==> config.mk <==
export PLATFORM = ihp-sg13g2
export DESIGN_NAME = arp_tx_v2
export DESIGN_NICKNAME = d
export VERILOG_FILES = /design/src/rtl/arp_tx_v2.sv
export SDC_FILE = /design/constraint.sdc
export NUM_CORES = 1
export LEC_CHECK = 0
export BUFFER_PORTS_ARGS = -buffer_cell sg13g2_buf_2
export CAP_MARGIN = 0
export CORE_AREA = 17 17 242 245
export DETAILED_ROUTE_END_ITERATION = 8
export DIE_AREA = 0 0 259 262
export PLACE_DENSITY_LB_ADDON = 0.1
export SLEW_MARGIN = 25
export SYNTH_ARGS = -nofsm -noshare
export SYNTH_HDL_FRONTEND = slang
export SYNTH_SLANG_ARGS = --single-unit
export TNS_END_PERCENT = 100
==> constraint.sdc <==
create_clock -name clk -period 2.6 [get_ports clk]
set_input_delay 0.52 -clock clk [delete_from_list [all_inputs] [get_ports clk]]
set_output_delay 0.52 -clock clk [all_outputs]
set_load 0.005 [all_outputs]
==> src/rtl/arp_tx_v2.sv <==
// ARP frame transmitter onto an 8-bit GMII TX interface.
// Accepts one request at a time over valid/ready, builds the Ethernet/ARP
// frame byte by byte, appends the CRC-32 FCS and then holds an inter-frame gap.
module arp_tx_v2 #(
    parameter int unsigned PREAMBLE_LEN = 7,
    parameter int unsigned MIN_PAYLOAD  = 46,
    parameter int unsigned IFG_CYCLES   = 12,
    parameter int unsigned CNT_W        = 16
) (
    input  logic             clk,
    input  logic             rst_n,
    input  logic [47:0]      local_mac,
    input  logic [31:0]      local_ip,
    input  logic             req_valid,
    output logic             req_ready,
    input  logic             req_type,
    input  logic [47:0]      req_mac,
    input  logic [31:0]      req_ip,
    output logic             gmii_tx_en,
    output logic [7:0]       gmii_txd,
    output logic             tx_busy,
    output logic             tx_done,
    output logic [CNT_W-1:0] tx_frame_cnt
);

    typedef enum logic [2:0] {IDLE, PRE, HEAD, DATA, FCS, IFG} state_t;

    localparam logic [5:0] PRE_LAST  = 6'(PREAMBLE_LEN);
    localparam logic [5:0] HEAD_LAST = 6'd13;
    localparam logic [5:0] DATA_LAST = 6'(MIN_PAYLOAD - 1);
    localparam logic [5:0] FCS_LAST  = 6'd3;
    localparam logic [7:0] IFG_LAST  = 8'(IFG_CYCLES - 1);

    state_t      state, state_nx;
    logic [5:0]  cnt;
    logic [7:0]  ifg_cnt;
    logic [31:0] crc;
    logic [31:0] fcs;
    logic        crc_en;
    logic [7:0]  data_byte;

    logic [47:0] r_lmac, r_rmac;
    logic [31:0] r_lip, r_rip;
    logic        r_type;

    // Byte i (0 = most significant) of a MAC address.
    function automatic logic [7:0] mac_byte(input logic [47:0] m, input logic [5:0] i);
        logic [7:0] b;
        b = '0;
        case (i)
            6'd0: b = m[47:40];
            6'd1: b = m[39:32];
            6'd2: b = m[31:24];
            6'd3: b = m[23:16];
            6'd4: b = m[15:8];
            6'd5: b = m[7:0];
            default: b = '0;
        endcase
        return b;
    endfunction

    // Byte i (0 = most significant) of an IPv4 address.
    function automatic logic [7:0] ip_byte(input logic [31:0] a, input logic [5:0] i);
        logic [7:0] b;
        b = '0;
        case (i)
            6'd0: b = a[31:24];
            6'd1: b = a[23:16];
            6'd2: b = a[15:8];
            6'd3: b = a[7:0];
            default: b = '0;
        endcase
        return b;
    endfunction

    // Reflected CRC-32 update over one byte, LSB first.
    function automatic logic [31:0] crc_next(input logic [31:0] c_in, input logic [7:0] d);
        logic [31:0] c;
        logic        fb;
        c = c_in;
        for (int unsigned i = 0; i < 8; i++) begin
            fb = c[0] ^ d[i];
            c  = {1'b0, c[31:1]} ^ (fb ? 32'hEDB88320 : 32'h0);
        end
        return c;
    endfunction

    // State register.
    always_ff @(posedge clk or negedge rst_n) begin
        if (!rst_n) state <= IDLE;
        else        state <= state_nx;
    end

    // ARP payload byte for the current DATA position, padding included.
    always_comb begin
        data_byte = '0;
        if (cnt == 6'd1 || cnt == 6'd3 || cnt == 6'd6) data_byte = '0;
        if (cnt == 6'd1) data_byte = 8'h01;
        else if (cnt == 6'd2) data_byte = 8'h08;
        else if (cnt == 6'd4) data_byte = 8'h06;
        else if (cnt == 6'd5) data_byte = 8'h04;
        else if (cnt == 6'd7) data_byte = r_type ? 8'h02 : 8'h01;
        else if (cnt >= 6'd8 && cnt < 6'd14)  data_byte = mac_byte(r_lmac, cnt - 6'd8);
        else if (cnt >= 6'd14 && cnt < 6'd18) data_byte = ip_byte(r_lip, cnt - 6'd14);
        else if (cnt >= 6'd18 && cnt < 6'd24) data_byte = r_type ? mac_byte(r_rmac, cnt - 6'd18) : 8'h00;
        else if (cnt >= 6'd24 && cnt < 6'd28) data_byte = ip_byte(r_rip, cnt - 6'd24);
    end

    // Next-state logic and GMII/handshake outputs decoded from state.
    always_comb begin
        state_nx   = state;
        req_ready  = 1'b0;
        gmii_tx_en = 1'b0;
        gmii_txd   = '0;
        tx_busy    = 1'b1;
        tx_done    = 1'b0;
        crc_en     = 1'b0;
        fcs        = ~crc;
        case (state)
            IDLE: begin
                req_ready = 1'b1;
                tx_busy   = 1'b0;
                if (req_valid) state_nx = PRE;
            end
            PRE: begin
                gmii_tx_en = 1'b1;
                gmii_txd   = (cnt == PRE_LAST) ? 8'hD5 : 8'h55;
                if (cnt == PRE_LAST) state_nx = HEAD;
            end
            HEAD: begin
                gmii_tx_en = 1'b1;
                crc_en     = 1'b1;
                if (cnt < 6'd6)       gmii_txd = r_type ? mac_byte(r_rmac, cnt) : 8'hFF;
                else if (cnt < 6'd12) gmii_txd = mac_byte(r_lmac, cnt - 6'd6);
                else if (cnt == 6'd12) gmii_txd = 8'h08;
                else                   gmii_txd = 8'h06;
                if (cnt == HEAD_LAST) state_nx = DATA;
            end
            DATA: begin
                gmii_tx_en = 1'b1;
                crc_en     = 1'b1;
                gmii_txd   = data_byte;
                if (cnt == DATA_LAST) state_nx = FCS;
            end
            FCS: begin
                gmii_tx_en = 1'b1;
                case (cnt)
                    6'd0:    gmii_txd = fcs[7:0];
                    6'd1:    gmii_txd = fcs[15:8];
                    6'd2:    gmii_txd = fcs[23:16];
                    default: gmii_txd = fcs[31:24];
                endcase
                if (cnt == FCS_LAST) state_nx = IFG;
            end
            IFG: begin
                tx_done = (ifg_cnt == 8'd0);
                if (ifg_cnt == IFG_LAST) state_nx = IDLE;
            end
            default: state_nx = IDLE;
        endcase
    end

    // Byte position within the current frame section; restarts on every state change.
    always_ff @(posedge clk or negedge rst_n) begin
        if (!rst_n)                 cnt <= '0;
        else if (state_nx != state) cnt <= '0;
        else if (state != IDLE && state != IFG) cnt <= cnt + 6'd1;
    end

    // Inter-frame gap length counter.
    always_ff @(posedge clk or negedge rst_n) begin
        if (!rst_n)            ifg_cnt <= '0;
        else if (state == IFG) ifg_cnt <= ifg_cnt + 8'd1;
        else                   ifg_cnt <= '0;
    end

    // CRC accumulates each HEAD/DATA byte in the cycle it is driven; reseeded at accept.
    always_ff @(posedge clk or negedge rst_n) begin
        if (!rst_n)                        crc <= '1;
        else if (state == IDLE && req_valid) crc <= '1;
        else if (crc_en)                   crc <= crc_next(crc, gmii_txd);
    end

    // Request fields and local addresses frozen at accept.
    always_ff @(posedge clk or negedge rst_n) begin
        if (!rst_n) begin
            r_lmac <= '0;
            r_lip  <= '0;
            r_rmac <= '0;
            r_rip  <= '0;
            r_type <= 1'b0;
        end else if (state == IDLE && req_valid) begin
            r_lmac <= local_mac;
            r_lip  <= local_ip;
            r_rmac <= req_mac;
            r_rip  <= req_ip;
            r_type <= req_type;
        end
    end

    // Completed-frame counter, visible in the first IFG cycle together with tx_done.
    always_ff @(posedge clk or negedge rst_n) begin
        if (!rst_n)                            tx_frame_cnt <= '0;
        else if (state == FCS && state_nx == IFG) tx_frame_cnt <= tx_frame_cnt + 1'b1;
    end

endmodule

== Word-level counts from Yosys, hierarchy flattened ==
Index checks and enable logic that the tools add are counted.
Word-level totals
  memories: 0
  memory bits (read-only): 0
  register bits after elaboration: 226
  output and inout port bits: 28
  bits of input ports: 164
  memory bits (writable): 0
  latch bits: 0
Cells by class
  reductions and logical operators: 20
  order comparisons: 10
  shift-type cells: 0
  multiplexer cells: 49
  bitwise gates (word level): 17
  $add $sub $neg: 8
  div/mod/pow operators: 0
  $mul: 0
  equality and inequality tests: 39
Operators by type and width (number)
  32-bit 2-to-1 mux: 10
  31-bit by 32-bit XOR with 32-bit output: 8
  8-bit case mux with 6 select lines: 4
  8-bit 2-to-1 mux: 15
  8-bit case mux with 4 select lines: 3
  6-bit by 2-bit == test with 1-bit output, second input constant: 12
  6-bit by 3-bit == test with 1-bit output, second input constant: 9
  6-bit by 1-bit == test with 1-bit output, second input constant: 6
  6-bit logical NOT: 6
  32-bit inverter: 1
  8-bit case mux with 3 select lines: 1
  6-bit by 5-bit less-than comparator with 1-bit output, second input constant: 3
  3-bit 2-to-1 mux: 6
  3-bit case mux with 6 select lines: 1
  16-bit by 1-bit adder with 16-bit output, second input constant: 1
  6-bit by 4-bit == test with 1-bit output, second input constant: 2
  6-bit by 4-bit greater-or-equal comparator with 1-bit output, second input constant: 2
  6-bit by 5-bit greater-or-equal comparator with 1-bit output, second input constant: 2
  6-bit by 4-bit less-than comparator with 1-bit output, second input constant: 2
  6-bit 2-to-1 mux: 2
  6-bit by 4-bit subtractor with 6-bit output, second input constant: 2
  6-bit by 5-bit subtractor with 6-bit output, second input constant: 2
  3-bit == test, second input constant: 3
  8-bit by 1-bit adder with 8-bit output, second input constant: 1
  20 further kinds: 39

== Logic depth before layout (Yosys ltp) ==
Gate-level depths: netlist of run 1.
  depth after elaboration: 39
  mapped depth: 14
  depth with buffers taken out: 11

== Worst setup path after synthesis of run 1 ==
OpenSTA, ideal clock, no wires.
  path type: reg2reg
  from: register cnt[1]
  to: register crc[26]
  setup time: 0.126 ns
  arrival: 2.136 ns
  data required time: 2.474 ns
  buffers on the path: 3
  stages on the path, launching flop included: 13
  period minus slack after synthesis: 2.263 ns
  path slack: 0.337 ns
  cell sequence: dfrbpq_1 -> buf_8 -> buf_1 -> buf_1 -> mux2_1 -> a221oi_1 -> a21oi_1 -> or4_1 -> xor2_1 -> xnor2_1 -> xnor2_1 -> xor2_1 -> o21ai_1
Between the ends
  elaborated cells between the ends (all ways): 100
  those cells by class: add/sub: 5; order compare: 10; eq/ne: 28; mux: 32; bitwise: 15; reduce/logical: 10
RTL lines
  start, declared: line 35  | logic [5:0] cnt;
  start signal, assigned: line 167  | else if (state != IDLE && state != IFG) cnt <= cnt + 6'd1;
  6-bit by 5-bit subtractor with 6-bit output, on equally long branches: line 105, 106
  6-bit by 3-bit == test with 1-bit output, or another cell as far along: line 50  | case (i)
  8-bit case mux with 6 select lines / 8-bit case mux with 4 select lines (equally long branches): line 50, 66
  8-bit 2-to-1 mux, on equally long branches: line 105, 106
  8-bit 2-to-1 mux: line 105  | else if (cnt >= 6'd18 && cnt < 6'd24) data_byte = r_type ? mac_byte(r_rmac, cnt - 6'd18) : 8'h00;
  8-bit 2-to-1 mux: line 104  | else if (cnt >= 6'd14 && cnt < 6'd18) data_byte = ip_byte(r_lip, cnt - 6'd14);
  8-bit 2-to-1 mux: line 103  | else if (cnt >= 6'd8 && cnt < 6'd14) data_byte = mac_byte(r_lmac, cnt - 6'd8);
  8-bit 2-to-1 mux: line 102  | else if (cnt == 6'd7) data_byte = r_type ? 8'h02 : 8'h01;
  [... 3 more ...]
  8-bit 2-to-1 mux: line 98  | if (cnt == 6'd1) data_byte = 8'h01;
  8-bit case mux with 4 select lines (*): line 119  | case (state)
  net gmii_txd[7]: line 20  | output logic [7:0] gmii_txd,
  1-bit XOR (*): line 82  | fb = c[0] ^ d[i];
  32-bit 2-to-1 mux (*): line 83  | c = {1'b0, c[31:1]} ^ (fb ? 32'hEDB88320 : 32'h0);
  31-bit by 32-bit XOR with 32-bit output (*): line 83
  32-bit 2-to-1 mux (*): line 181  | else if (crc_en) crc <= crc_next(crc, gmii_txd);
  32-bit 2-to-1 mux (*): line 180  | else if (state == IDLE && req_valid) crc <= '1;
  end signal, assigned: line 181
  end, declared: line 37  | logic [31:0] crc;
The timed path passes the listed nets; every way through them passes the cells marked *. The select of a mux whose other input is x is not followed.
A chain may end at the register's enable or synchronous reset.

== Final worst setup path of run 1 ==
  from: register cnt[3]
  to: output port gmii_txd[2]
Between the ends
  cells in the longest elaborated chain, start to end: 13
  elaborated cells between the ends (all ways): 75
  those cells by class: add/sub: 5; order compare: 10; eq/ne: 28; mux: 22; reduce/logical: 10
Ends and longest elaborated chain
  6-bit by 5-bit subtractor with 6-bit output, on equally long branches: line 105, 106
  6-bit by 3-bit == test with 1-bit output, or another cell as far along: line 50
  8-bit case mux with 6 select lines / 8-bit case mux with 4 select lines (equally long branches): line 50, 66
  8-bit 2-to-1 mux, on equally long branches: line 105, 106
  8-bit 2-to-1 mux: line 105
  8-bit 2-to-1 mux: line 104
  8-bit 2-to-1 mux: line 103
  8-bit 2-to-1 mux: line 102
  8-bit 2-to-1 mux: line 101  | else if (cnt == 6'd5) data_byte = 8'h04;
  8-bit 2-to-1 mux: line 100  | else if (cnt == 6'd4) data_byte = 8'h06;
  8-bit 2-to-1 mux: line 99  | else if (cnt == 6'd2) data_byte = 8'h08;
  8-bit 2-to-1 mux: line 98
  8-bit case mux with 4 select lines (*): line 119
  end, declared: line 20
Mark *: on every way between the ends. The rest lies on a longest branch, timed or not.

==> results of run 1 <==
[final timing paths]
check	from	end	slack [ns]
worst min register to register	tx_frame_cnt[15]$_DFFE_PN0P_	tx_frame_cnt[15]$_DFFE_PN0P_	0.28
worst max-delay path	cnt[3]$_DFFE_PN0P_	gmii_txd[2]	0.10
worst min-delay path	tx_frame_cnt[15]$_DFFE_PN0P_	tx_frame_cnt[15]$_DFFE_PN0P_	0.28
worst max register to register	cnt[4]$_DFFE_PN0P_	crc[7]$_DFFE_PN1P_	0.12
max in group asynchronous	rst_n	r_rip[4]$_DFFE_PN0P_	1.40
min in group asynchronous	rst_n	crc[0]$_DFFE_PN1P_	0.51
[registers in the layout, summed over array words and instances (netlist names)]
name / cells
cnt: 6
crc: 32
ifg_cnt: 8
r_lip: 32
r_lmac: 48
r_rip: 32
r_rmac: 48
r_type: 1
state: 3
tx_frame_cnt: 16
[cell usage after synthesis (all sizes together)]
cell type	count	area, sq um
xnor2	54	784
and3	3	38.1
nand3b	1	12.7
dlygate4sd2	4	58.1
buf	96	996
or4	8	118
nor2	34	258
nand4	96	1050
mux4	1	38.1
o21ai	54	490
nand3	77	699
inv	12	67.1
nor2b	10	90.7
a21oi	33	299
mux2	193	3500
and2	19	172
a221oi	13	189
nand2b	11	99.8
nand2	39	287
a21o	11	140
dfrbpq	226	11100
xor2	46	668
and4	15	218
a22oi	48	521
nor4	14	174
nor3	27	296
or2	6	56.2
[per-stage QoR]
step	TNS, ns	power (mW)	setup slack (ns)	cell area, sq um	hold slack, ns
global route	-0.0206	8.14	-0.0102	26900	0.294
detailed placement	0	4.85	0.0185	24900	0.274
CTS	0	8.00	0.0110	26600	0.281
finish	0	7.97	0.101	26900	0.276
global placement	0	4.85	0.0625	24900	0.275
floorplan	0	4.71	0.337	22400	0.268
[per-layer routing]
metal   vias to the layer above  GRT usage [%]  share of wire [%]
Metal4                        2          0.119                4.1
Metal3                      343           18.1                 46
Metal5                        -              0              0.055
Metal2                     4875           25.4                 50
Metal1                     5188              -                  -
[what timing repair did]
action | in CTS | in global routing
gates resized for setup | 6 | 34
setup endpoints to repair | 3 | 32
endpoints found under the hold margin | 0 | 0
pin swaps | 2 | 14
hold buffers | 0 | 0
cloned | 0 | 0
setup buffers | 1 | 18
[area by class of cell]
cell class	count	area share (%)
Inverter	12	0.250
Clock buffer	42	6.36
Sequential cell	226	41.3
Multi-Input combinational cell	813	38.2
Timing Repair Buffer	441	13.9
[where the power goes]
group / internal, mW / total, mW / switching [mW]
Sequential: 4.67 / 4.67 / 0
Combinational: 0.0706 / 0.147 / 0.0761
Clock: 2.09 / 3.15 / 1.06
Total: 6.83 / 7.97 / 1.13
[logic make-up after synthesis]
group           count (synthesis)
flops                         226
buf+inv                       112
xor+xnor                      100
compound gates                159
simple gates                  360
mux                           194
==> reports/summary.md, run 1 <==
The number of stages on the worst hold path was 1. Clock-pin slew was measured on the worst setup and hold paths at 0.02 ns. The initial antenna violation count is 0.

STA puts the critical path data arrival time at 1.98 ns. In the synthesized netlist, mux cells make up 15.8% of the area. Across every metal layer, demand over resource in global routing totals 10.7%. The number of warnings reported in the yosys synthesis log is 1, and the antenna diode count is 0. Once detail routing completed, the nets flagged for antenna violations numbered 0.

Before antenna repair, the detailed router went through 5 iterations. The number of nets handed over by synthesis was 1,315. TritonCTS built the clock tree.

The area of combinational cells with multiple inputs is 10,300 sq um. The routed length on Metal3 is 26.1 mm, and the count of buffers from port buffering is 191. Summed over all nets, wire length on Metal4 after detailed routing comes to 2.35 mm. Grouping stages by cell kind, the critical path spends the most delay in buffers and inverters.

Sequential elements use 49.5% of the synthesized area. For this configuration, the core starts out at a cell density of 44.7%. The worst slew margin relative to its limit was 82.6%; the die outline area was 67,900 sq um. The longest clock path from root to sink contains 3 buffers. The critical path contains buffers and inverters numbering 5 combined. For the wire length of the first global-routing pass, the log shows 82.7 mm. The areal power density over the cells is 297 nW/um^2, and the number of unique standard cell types used by synthesis is 38. The number of ports placed on the die boundary was 192; the DRC violation count after routing was 0. The run finished with clean final reports.

The die is 259 microns wide. The largest fanout of any net on the critical path was 8; the highest ir drop seen on vdd was 0.00438 V. Counting every sink on the clock net gives 226.

Setup repair after global routing could not meet its margin everywhere. Based on the critical path, the design can be clocked at up to 400 MHz. Cells with a size suffix above 1 make up 21.2% of the layout.

Routed length on Metal2: 28.3 mm. In the layout the commonest cells are sg13g2_buf_2 (243), sg13g2_dfrbpq_1 (220), sg13g2_mux2_1 (193). In the finished design, the share of the clock period the worst path needs comes to 96.1%.

The slew of the pin with the lowest slew margin was 0.438 ns. Detailed placement finished with a half-perimeter wire length of 45.9 mm. Of the total synthesized cell area, the portion taken by XOR and XNOR cells is 6.48%.

The congestion estimate from routability-driven global placement came to 0.534. The count of filler cells inserted in the layout was 2,763. The tools report the standard cell core area as 50,100 sq um. The number of global-route vias before repair came out at 10,900. The classification of the worst setup path was flop to output pin. The insertion delay to the later sink of the worst-skew pair was 0.29 ns.

The tools report the share of the core filled with cells in the final layout as 53.6%. The run gives 10,400 as the via count. The worst hold-check path type is flop to flop. For the finished layout, the period the worst path requires is 2.50 ns. The synthesized netlist devotes 15.9% of its cell area to simple gates. The deepest level of the CTS H-tree is 3. The total of endpoints with negative setup slack in the final report was 0.

Traced cell by cell, the critical path runs through buf_1 > or2_1 > nor3_2 > buf_2 > buf_1 > a22oi_1 > a21o_1 > and4_1 > o21ai_1 > buf_1 > buf_2. By area, the combinational part of the netlist is dominated by simple AND/OR/NAND/NOR gates. The finished layout holds 1,534 standard cells, fillers aside.

In this run, CTS created clock tree buffers numbering 38. The cell at the root of the clock tree is sg13g2_buf_8. The number of placed instances, taps included, is 1,473. The count of endpoints failing hold in the final timing report was 0; the mean instance size in the synthesized netlist was 19.5 sq um.

The library cell used most frequently in the layout, excluding fill and tap cells, is sg13g2_buf_2. For the total congestion overflow after global routing, the log shows 0. The worst stage delay on the critical path is 0.23 ns, and the chip height is 262 microns. Entering global routing, the biggest net connects 9 pins. STA puts the critical path data required time at 2.08 ns. In this run the number of cells on the critical path is 11. Dividing the detail-routed wire length by the instance count gives 37.0 microns. The library cell contributing the largest single delay on the critical path was sg13g2_or2_1. For the final database, setup skew stands at 0.00632 ns. For the gate count after technology mapping, the log shows 1,151.

Cell repeated most along the worst path: sg13g2_buf_1. The worst register-to-register path has a depth of 17. Max-cap violations in this run came to 0. The worst setup path is launched from a flop. The number of DRC violations after detailed-routing iteration 0 is 576.

Summing the areas of all compound-gate instances in the mapped netlist gives 7.32% of the synthesized area. The tools report the capturing element type of the critical path as an output pin. The register bit count reported by yosys came out at 226. Across the whole layout, storage elements account for 11,100 sq um. Tap insertion was completed with 0 tapcells. The net count of the finished layout is 1,696. Using the TritonRoute via totals, the vias-per-cell ratio works out to 6.78.

Final max-slew violation count: 0. Relative to the synthesized area, the layout overhead comes to 20.0%. The cell area that synthesis handed to floorplanning was 22,400 sq um.

For the total number of placement rows, the log shows 59. The number of max-fanout violations in the final report is 0, and the final routed wirelength across all metal layers is 56.8 mm. For this design the static power due to leakage is 1620 nW.
(Power assumes the default switching activity.)
==> inputs of run 2 (changes only) <==
--- a/config.mk
+++ b/config.mk
@@ -7,9 +7,10 @@
 export LEC_CHECK = 0
 export BUFFER_PORTS_ARGS = -buffer_cell sg13g2_buf_2
 export CAP_MARGIN = 0
-export CORE_AREA = 17 17 242 245
+export CORE_AREA = 17 17 220 223
+export CTS_BUF_LIST = sg13g2_buf_2
 export DETAILED_ROUTE_END_ITERATION = 8
-export DIE_AREA = 0 0 259 262
+export DIE_AREA = 0 0 237 240
 export PLACE_DENSITY_LB_ADDON = 0.1
 export SLEW_MARGIN = 25
 export SYNTH_ARGS = -nofsm -noshare
==> run 2 against run 1 <==
Compared with the run above:
- die area is 16% lower
- combinational power barely moved
- maximum frequency shrank 3.8%
- sequential power is 0.9% lower
- first-iteration DRC count up 40%
- clock power decreased by 57%
- critical path depth increased by 1
- largest power group unchanged
- highest routed layer unchanged
==> reports/summary.md, run 2 (synthesis results as in run 1) <==
The flow ran to the end, and the final reports show no timing, DRC or antenna violations. For the final clock skew, the log shows 0.0479 ns. The post-route netlist has 24.9% of its cells at a drive strength greater than 1. The half-perimeter wire length of the detailed placement result was 44.6 mm.

The DRC violation count after routing came out at 0. On the critical path, the stage with the largest delay is an instance of sg13g2_nor4_2. For this design the ratio of total power to cell area is 231 nW/um^2.

The start point of the critical path was cnt[0]$_DFFE_PN0P_. The run gives 1,744 as the final layout net count. The finished cells cover 26,600 sq um. Registers take 11,100 sq um.

Global routing used 12.4% of the available tracks. Maximum achievable frequency: 385 MHz. Measured along the y axis, the die boundary spans 240 microns. The number of DRC violations after detailed-routing iteration 0 was 809; the worst hold slack across all endpoints was 0.205 ns. The library cell used most frequently in the layout, excluding fill and tap cells, is sg13g2_buf_2. Clock period minus worst slack: 2.60 ns. The tools report the final max-slew violation count as 0. TritonCTS built the clock tree. The tools report the wire length of the first global-routing pass as 81.4 mm. The count of buffers added on input and output ports is 191.

CTS saw 226 sinks. The ratio of routed vias to standard cells works out to 6.86. The run gives 0 as the total of endpoints with negative setup slack in the final report.

The worst hold-check path type is input pin to flop. From synthesis to final layout, the design area changed by 18.7%. Once the floorplan was initialized, standard cells occupied 55.2% of the core. 0 antenna diodes ended up in the layout. TritonCTS created 59 clock buffers. For the pin with the worst max-slew slack, the measured transition is 0.412 ns.

Counting along the longest clock path gives a buffer depth of 3. The number of max-fanout violations in the final report was 0. The routed design has 55.9 mm of wire.

The horizontal extent of the die works out to 237 microns. Setup repair after global routing could not meet its margin everywhere. At the later pin of the worst-skew pair, clock insertion delay measures 0.48 ns.

The largest registers in the layout are r_lmac (48), r_rmac (48). The worst setup path is launched from a flop. On the critical path the largest part of the delay comes from simple AND/OR/NAND/NOR gates. The area of placed instances was 24,900 sq um; the clock transition at the register clock pins on the worst setup and hold paths after CTS was 0.08 ns. Together, buffers and inverters on the worst path number 6. The region available for standard cell placement spans 40,600 sq um. The pre-antenna-repair detailed-routing pass consisted of 5 iterations. Along the worst path, the maximum fanout reaches 7.

The startpoint of the tightest hold check path was req_type. In this run the count of I/O pins placed on the die edge is 192. The count of endpoints failing hold in the final timing report was 0; the worst slew margin relative to its limit was 83.6%.

Once detail routing completed, the nets flagged for antenna violations numbered 0. The share of the clock period used by the worst path works out to 99.9%. The H-tree was split into 3 levels. The tools report the number of global-route vias before repair as 11,000.

For the worst path required time, the log shows 2.08 ns. The congestion estimate from routability-driven global placement came to 0.557. The total power of the final layout was 6.14 mW; the average wire length per cell after detail routing was 34.8 microns.

In this run the clock root is driven by a sg13g2_buf_2. The signal on the critical path passes through buf_8 > nor4_2 > buf_2 > buf_1 > nand3_1 > nand4_1 > nor4_2 > a21oi_1 > nand2b_1 > buf_8 > buf_1 > buf_2. Entering global routing, the biggest net connects 9 pins.

The library cells used most frequently in the layout, excluding fill and tap cells, are sg13g2_buf_2 (301), sg13g2_dfrbpq_1 (220), sg13g2_buf_1 (194). The tools report the total congestion overflow after global routing as 0. In this run the critical register-to-register path is launched from cnt[2]$_DFFE_PN0P_. The die covers 56,900 sq um. The worst setup path is of the flop to output pin kind. The highest ir drop seen on vdd was 0.00283 V; the via count was 11,000. The signal arrival time at the worst endpoint is 2.08 ns.

For the leakage dissipation, the log shows 1030 nW. The hold buffer count at CTS was 0. Number of well taps: 0. The initial antenna violation count is 0.

In the final layout, the multi-input gates occupy 10,400 sq um. After routing, the total negative slack on setup checks comes to 0 ns. STA classifies the critical path endpoint as an output pin. The initialized floorplan defines 53 standard-cell rows.

On the worst path, the slowest cell contributes a delay of 0.26 ns. Across the run, the number of max-cap violations was 0. The tools report the count of filler cells inserted in the layout as 2,000.
run 2: cell types whose count changed in the layout (fill, tap and decap cells not counted), moves of 9 or more:
cell,previous run,this run
sg13g2_buf_4,5,14
sg13g2_inv_1,11,24
sg13g2_buf_2,243,301
sg13g2_buf_16,33,1
sg13g2_buf_8,13,23
run 2: final cells by class:
class / instances / area share, %
sequential: 226 / 41.7
inverter: 12 / 0.259
timing repair buffer: 468 / 16.3
multi-input combinational: 813 / 39.0
clock inverter: 21 / 0.519
clock buffer: 65 / 2.22
run 2: path summary, 6_finish.rpt:
check | end | slack [ns] | depth (start not counted)
worst max-delay path | gmii_txd[0] | 0.004 | 12
min in group asynchronous | r_rmac[4]$_DFFE_PN0P_ | 0.33 | 1
worst min-delay path | r_type$_DFFE_PN0P_ | 0.20 | 3
worst max register to register | crc[22]$_DFFE_PN1P_ | 0.07 | 16
worst min register to register | tx_frame_cnt[15]$_DFFE_PN0P_ | 0.28 | 1
max in group asynchronous | r_lip[21]$_DFFE_PN0P_ | 1.51 | 5
run 2: per-layer routing:
| metal | global-route usage [%] | up-vias | part of all wire [%] | routed length, microns |
|---|---|---|---|---|
| Metal5 | 0 | - | 0.29 | 161 |
| Metal4 | 0.995 | 24 | 7.3 | 4080 |
| Metal3 | 21.1 | 610 | 46 | 25600 |
| Metal2 | 28.4 | 5091 | 47 | 26100 |
| Metal1 | - | 5288 | - | - |
run 2: where the power goes:
group	total, mW	internal [mW]	switching (mW)
combinational	0.148	0.0724	0.0757
clock	1.36	0.522	0.842
sequential	4.63	4.63	0
run 2: timing repair:
item,CTS,global route
setup endpoints to repair,15,19
pin swaps,10,46
resized for setup,38,87
setup buffers,5,50
hold endpoints to repair,0,0
run 2: per-stage QoR:
| step | setup slack, ns | utilization [%] | std cells |
|---|---|---|---|
| global placement | 0.0190 | 61.2 | 1469 |
| detailed placement | -0.0372 | 61.2 | 1469 |
| CTS | 0.0000482 | 63.4 | 1560 |
| floorplan | 0.337 | - | 1151 |
| finish | 0.00351 | 65.5 | 1605 |
| global route | -0.139 | 65.5 | 1605 |
run 2: worst register-to-register path, stage by stage (launching register included):
cell and delay (ns):
sg13g2_dfrbpq_2 0.22, sg13g2_buf_8 0.09, sg13g2_buf_8 0.08, sg13g2_nor2_2 0.17, sg13g2_buf_2 0.14, sg13g2_nand4_1 0.12
sg13g2_nand3_1 0.09, sg13g2_nand2_2 0.07, sg13g2_a221oi_1 0.25, sg13g2_or4_1 0.23, sg13g2_buf_1 0.10, sg13g2_xnor2_1 0.11
sg13g2_buf_1 0.18, sg13g2_xor2_1 0.15, sg13g2_xnor2_1 0.18, sg13g2_xor2_1 0.15, sg13g2_o21ai_1 0.06
==> inputs of run 3 (changes only) <==
--- a/config.mk
+++ b/config.mk
@@ -5,14 +5,15 @@
 export SDC_FILE = /design/constraint.sdc
 export NUM_CORES = 1
 export LEC_CHECK = 0
-export BUFFER_PORTS_ARGS = -buffer_cell sg13g2_buf_2
+export BUFFER_PORTS_ARGS = -buffer_cell sg13g2_buf_4
 export CAP_MARGIN = 0
 export CORE_AREA = 17 17 220 223
 export CTS_BUF_LIST = sg13g2_buf_2
 export DETAILED_ROUTE_END_ITERATION = 8
 export DIE_AREA = 0 0 237 240
 export PLACE_DENSITY_LB_ADDON = 0.1
-export SLEW_MARGIN = 25
+export SKIP_LAST_GASP = 1
+export SLEW_MARGIN = 15
 export SYNTH_ARGS = -nofsm -noshare
 export SYNTH_HDL_FRONTEND = slang
 export SYNTH_SLANG_ARGS = --single-unit
==> run 3 against run 2 <==
Compared with the run above:
- the run now ends with negative setup slack unresolved
- die area unchanged
- sequential share of layout area decreased by 1.5 points
- final area increased by 3.9%
- critical path type unchanged
- critical endpoint is now gmii_txd[2]
==> reports/summary.md, run 3 (synthesis results as in run 1) <==
For this design the ratio of total power to cell area is 225 nW/um^2. The largest fanout of any net on the critical path was 6. STA puts the critical path data arrival time at 2.09 ns. CTS built an H-tree with a depth of 3. The tools report the startpoint type of the worst setup path as a flop.

The hold buffer count at CTS is 0. The logs give 1 for the initial antenna violation count and 0 for the count of endpoints failing hold in the final timing report. The tools report the antenna diode count as 0. The number of placed cells counting well taps is 1,468, and the combinational share of power is 3.2%. Setup repair after global routing could not meet its margin everywhere. The sequential standard cell area is 11,100 sq um. The worst hold path terminates at r_lmac[24]$_DFFE_PN0P_. The destination of the worst register-to-register timing path was crc[7]$_DFFE_PN1P_. The slew of the pin with the lowest slew margin was 0.425 ns. The library cells used most frequently in the layout, excluding fill and tap cells, are sg13g2_dfrbpq_1 (220), sg13g2_buf_4 (205), sg13g2_buf_1 (198). The setup path with the least slack is of type flop to output pin. The leakage dissipation is 996 nW. Max-cap violations in this run came to 0. In this run, flip-flops and latches consume 74.4% of the power. Entering global routing, the biggest net connects 9 pins. The number of ports placed on the die boundary is 192, and the total of endpoints with negative setup slack in the final report is 2. The wire length of the first global-routing pass is 81.9 mm.

The run gives 0.936 mW as the switching power summed over all nets. The logs give 0 for the DRC violation count after routing and 0 for the number of well taps. Number of stages on the worst hold path: 2. The worst path uses 100% of the clock period.

STA puts the critical path data required time at 2.08 ns. The half-perimeter wire length of the detailed placement result is 44.6 mm, and the smallest setup slack after layout is -0.0122 ns. Counting cells, the worst reg-to-reg path comes to 17.

After filler insertion, the fill cell instance count of the layout stands at 1,918. The total number of placement rows was 53. The number of global-route vias before repair came out at 11,100.

The tools report the final layout net count as 1,752. The die covers 56,900 sq um. In the final layout, the share of cells above drive strength 1 is 24.5%. For the share of power burned in the clock network, the log shows 22.5%. Average wire length per cell after detail routing: 34.0 microns. In this run, CTS created clock tree buffers numbering 59. After the flow finishes, the layout carries non-filler instances totaling 1,627.

Relative to the synthesized area, the layout overhead comes to 23.3%. The run gives 0 as the total congestion overflow after global routing. The starting utilization of the core area came out at 55.2%. The worst hold path belongs to the class input pin to flop. In this run the clock root is driven by a sg13g2_buf_2.

Across the VDD grid, the largest voltage drop is 0.00324 V. The congestion estimate from routability-driven global placement came to 0.566. Between clock sinks in the finished design, the worst skew comes to 0.0363 ns. The internal portion of the total power is 5.28 mW.

The final max-slew violation count was 0. Hold timing on the final database bottoms out at a slack of 0.234 ns. In the detailed route, the total length drawn on Metal4 is 3.68 mm. Routed length on Metal3: 25.0 mm. The area of placed instances came out at 25,800 sq um. The detail route stage leaves a number of antenna-violating nets equal to 0. STA classifies the critical path endpoint as an output pin. Clock-pin slew was measured on the worst setup and hold paths at 0.07 ns. The clock passes through at most 3 buffers. The leading cell type in the layout, fill and taps excluded is sg13g2_dfrbpq_1.

Clock latency on the worst-skew pair, taken at its later pin, is 0.47 ns. Global routing used 12.5% of the available tracks. For this block, wires on Metal2 add up to 26.4 mm. The tools report the flop-to-flop setup slack as 0.02 ns. Beginning of the worst register-to-register path: cnt[1]$_DFFE_PN0P_. Static timing analysis puts the maximum clock frequency at 383 MHz. The detailed router used layers up to and including Metal5.

The via count was 10,900; the number of max-fanout violations in the final report was 0. After layout, the minimum clock period comes to 2.61 ns. The run gives 83.0% as the worst slew margin relative to its limit.

The chip height works out to 240 microns. The largest registers in the layout are r_lmac (48), r_rmac (48). Dividing the detail-routed via count by the number of cells gives 6.70.

Once layout is done, the placed cells without fillers occupy 27,600 sq um. From left edge to right edge, the die measures 237 microns. Summed over all layers, the routed wires come to 55.4 mm. The core region is 40,600 sq um. In the final layout, the multi-input gates occupy 10,300 sq um. The checks that failed: negative setup slack. Of the total power, the share spent switching nets is 15.1%. Number of DRC violations after detailed-routing iteration 0: 884.

Clock tree synthesis found a total of 226 sinks. Buffers placed on the I/O ports in this run total 191. The startpoint of the tightest hold check path was local_mac[24].

TritonCTS built the clock tree. Before antenna repair, the detailed router went through 5 iterations. The run finished, with violations left.
## run 3: cell types whose count changed in the layout (fill, tap and decap cells not counted), moves of 3 or more
cell            before  now
sg13g2_buf_1       194  198
sg13g2_inv_4         3    0
sg13g2_buf_4        14  205
sg13g2_inv_2         6    9
sg13g2_inv_1        24   38
sg13g2_buf_2       301  122
sg13g2_buf_8        23   16
sg13g2_nor2b_2       5    2
sg13g2_nor2b_1       5    8
## run 3: power by group through the flow
stage	registers (mW)	clock network (mW)	logic, mW
finish	4.63	1.40	0.197
global route	4.61	1.56	0.212
CTS	4.63	1.39	0.199
detailed placement	4.70	0	0.198
global placement	4.70	0	0.196
floorplan	4.71	0	0.000147
## run 3: layout make-up
class | count | share of cell area, %
repair buffers | 476 | 19.2
inverters | 12 | 0.243
clock inverters | 35 | 0.743
clock buffers | 65 | 2.14
multi-input cells | 813 | 37.5
flip-flops and latches | 226 | 40.2
## run 3: timing repair
action,4_1_cts,5_1_grt
cloned,0,0
gates resized for setup,47,69
setup endpoints to repair,19,28
hold endpoints to repair,0,0
setup buffers,18,44
pin swaps,18,37
## run 3: worst max-delay path by stage
stage	slack, ns	cells past startpoint	endpoint	startpoint
2_1_floorplan	0.34	12	crc[26]$_DFFE_PN1P_	cnt[1]$_DFFE_PN0P_
3_3_place_gp	-0.04	14	crc[23]$_DFFE_PN1P_	cnt[0]$_DFFE_PN0P_
3_5_place_dp	-0.02	15	crc[19]$_DFFE_PN1P_	cnt[0]$_DFFE_PN0P_
4_1_cts	-0.02	10	gmii_txd[1]	cnt[0]$_DFFE_PN0P_
5_1_grt	-0.13	11	gmii_txd[2]	cnt[4]$_DFFE_PN0P_
6_report	-0.01	11	gmii_txd[2]	cnt[4]$_DFFE_PN0P_
## run 3: critical path: stages, from the launching register on
cell             delay (ns)
sg13g2_dfrbpq_2        0.22
sg13g2_buf_8           0.08
sg13g2_or2_2           0.18
sg13g2_buf_8           0.10
sg13g2_nor3_2          0.21
sg13g2_buf_1           0.13
sg13g2_a22oi_1         0.08
sg13g2_and4_1          0.11
sg13g2_and4_1          0.13
sg13g2_o21ai_1         0.16
sg13g2_buf_2           0.13
sg13g2_buf_4           0.09
## run 3: per-layer routing
layer / global-route usage (%) / vias up
Metal1: - / 5330
Metal2: 29.2 / 4992
Metal3: 21.0 / 548
Metal4: 0.651 / 27
Metal5: 0 / -
## run 3: through the flow
stage / power, mW / worst slack [ns] / utilization, % / TNS [ns]
after CTS: 6.22 / -0.0226 / 66.4 / -0.0227
after floorplan: 4.71 / 0.337 / - / 0
after detailed placement: 4.90 / -0.0172 / 63.7 / -0.0218
final: 6.22 / -0.0122 / 68.0 / -0.0148
after global placement: 4.90 / -0.0357 / 63.7 / -0.0357
after global routing: 6.38 / -0.133 / 68.0 / -1.03
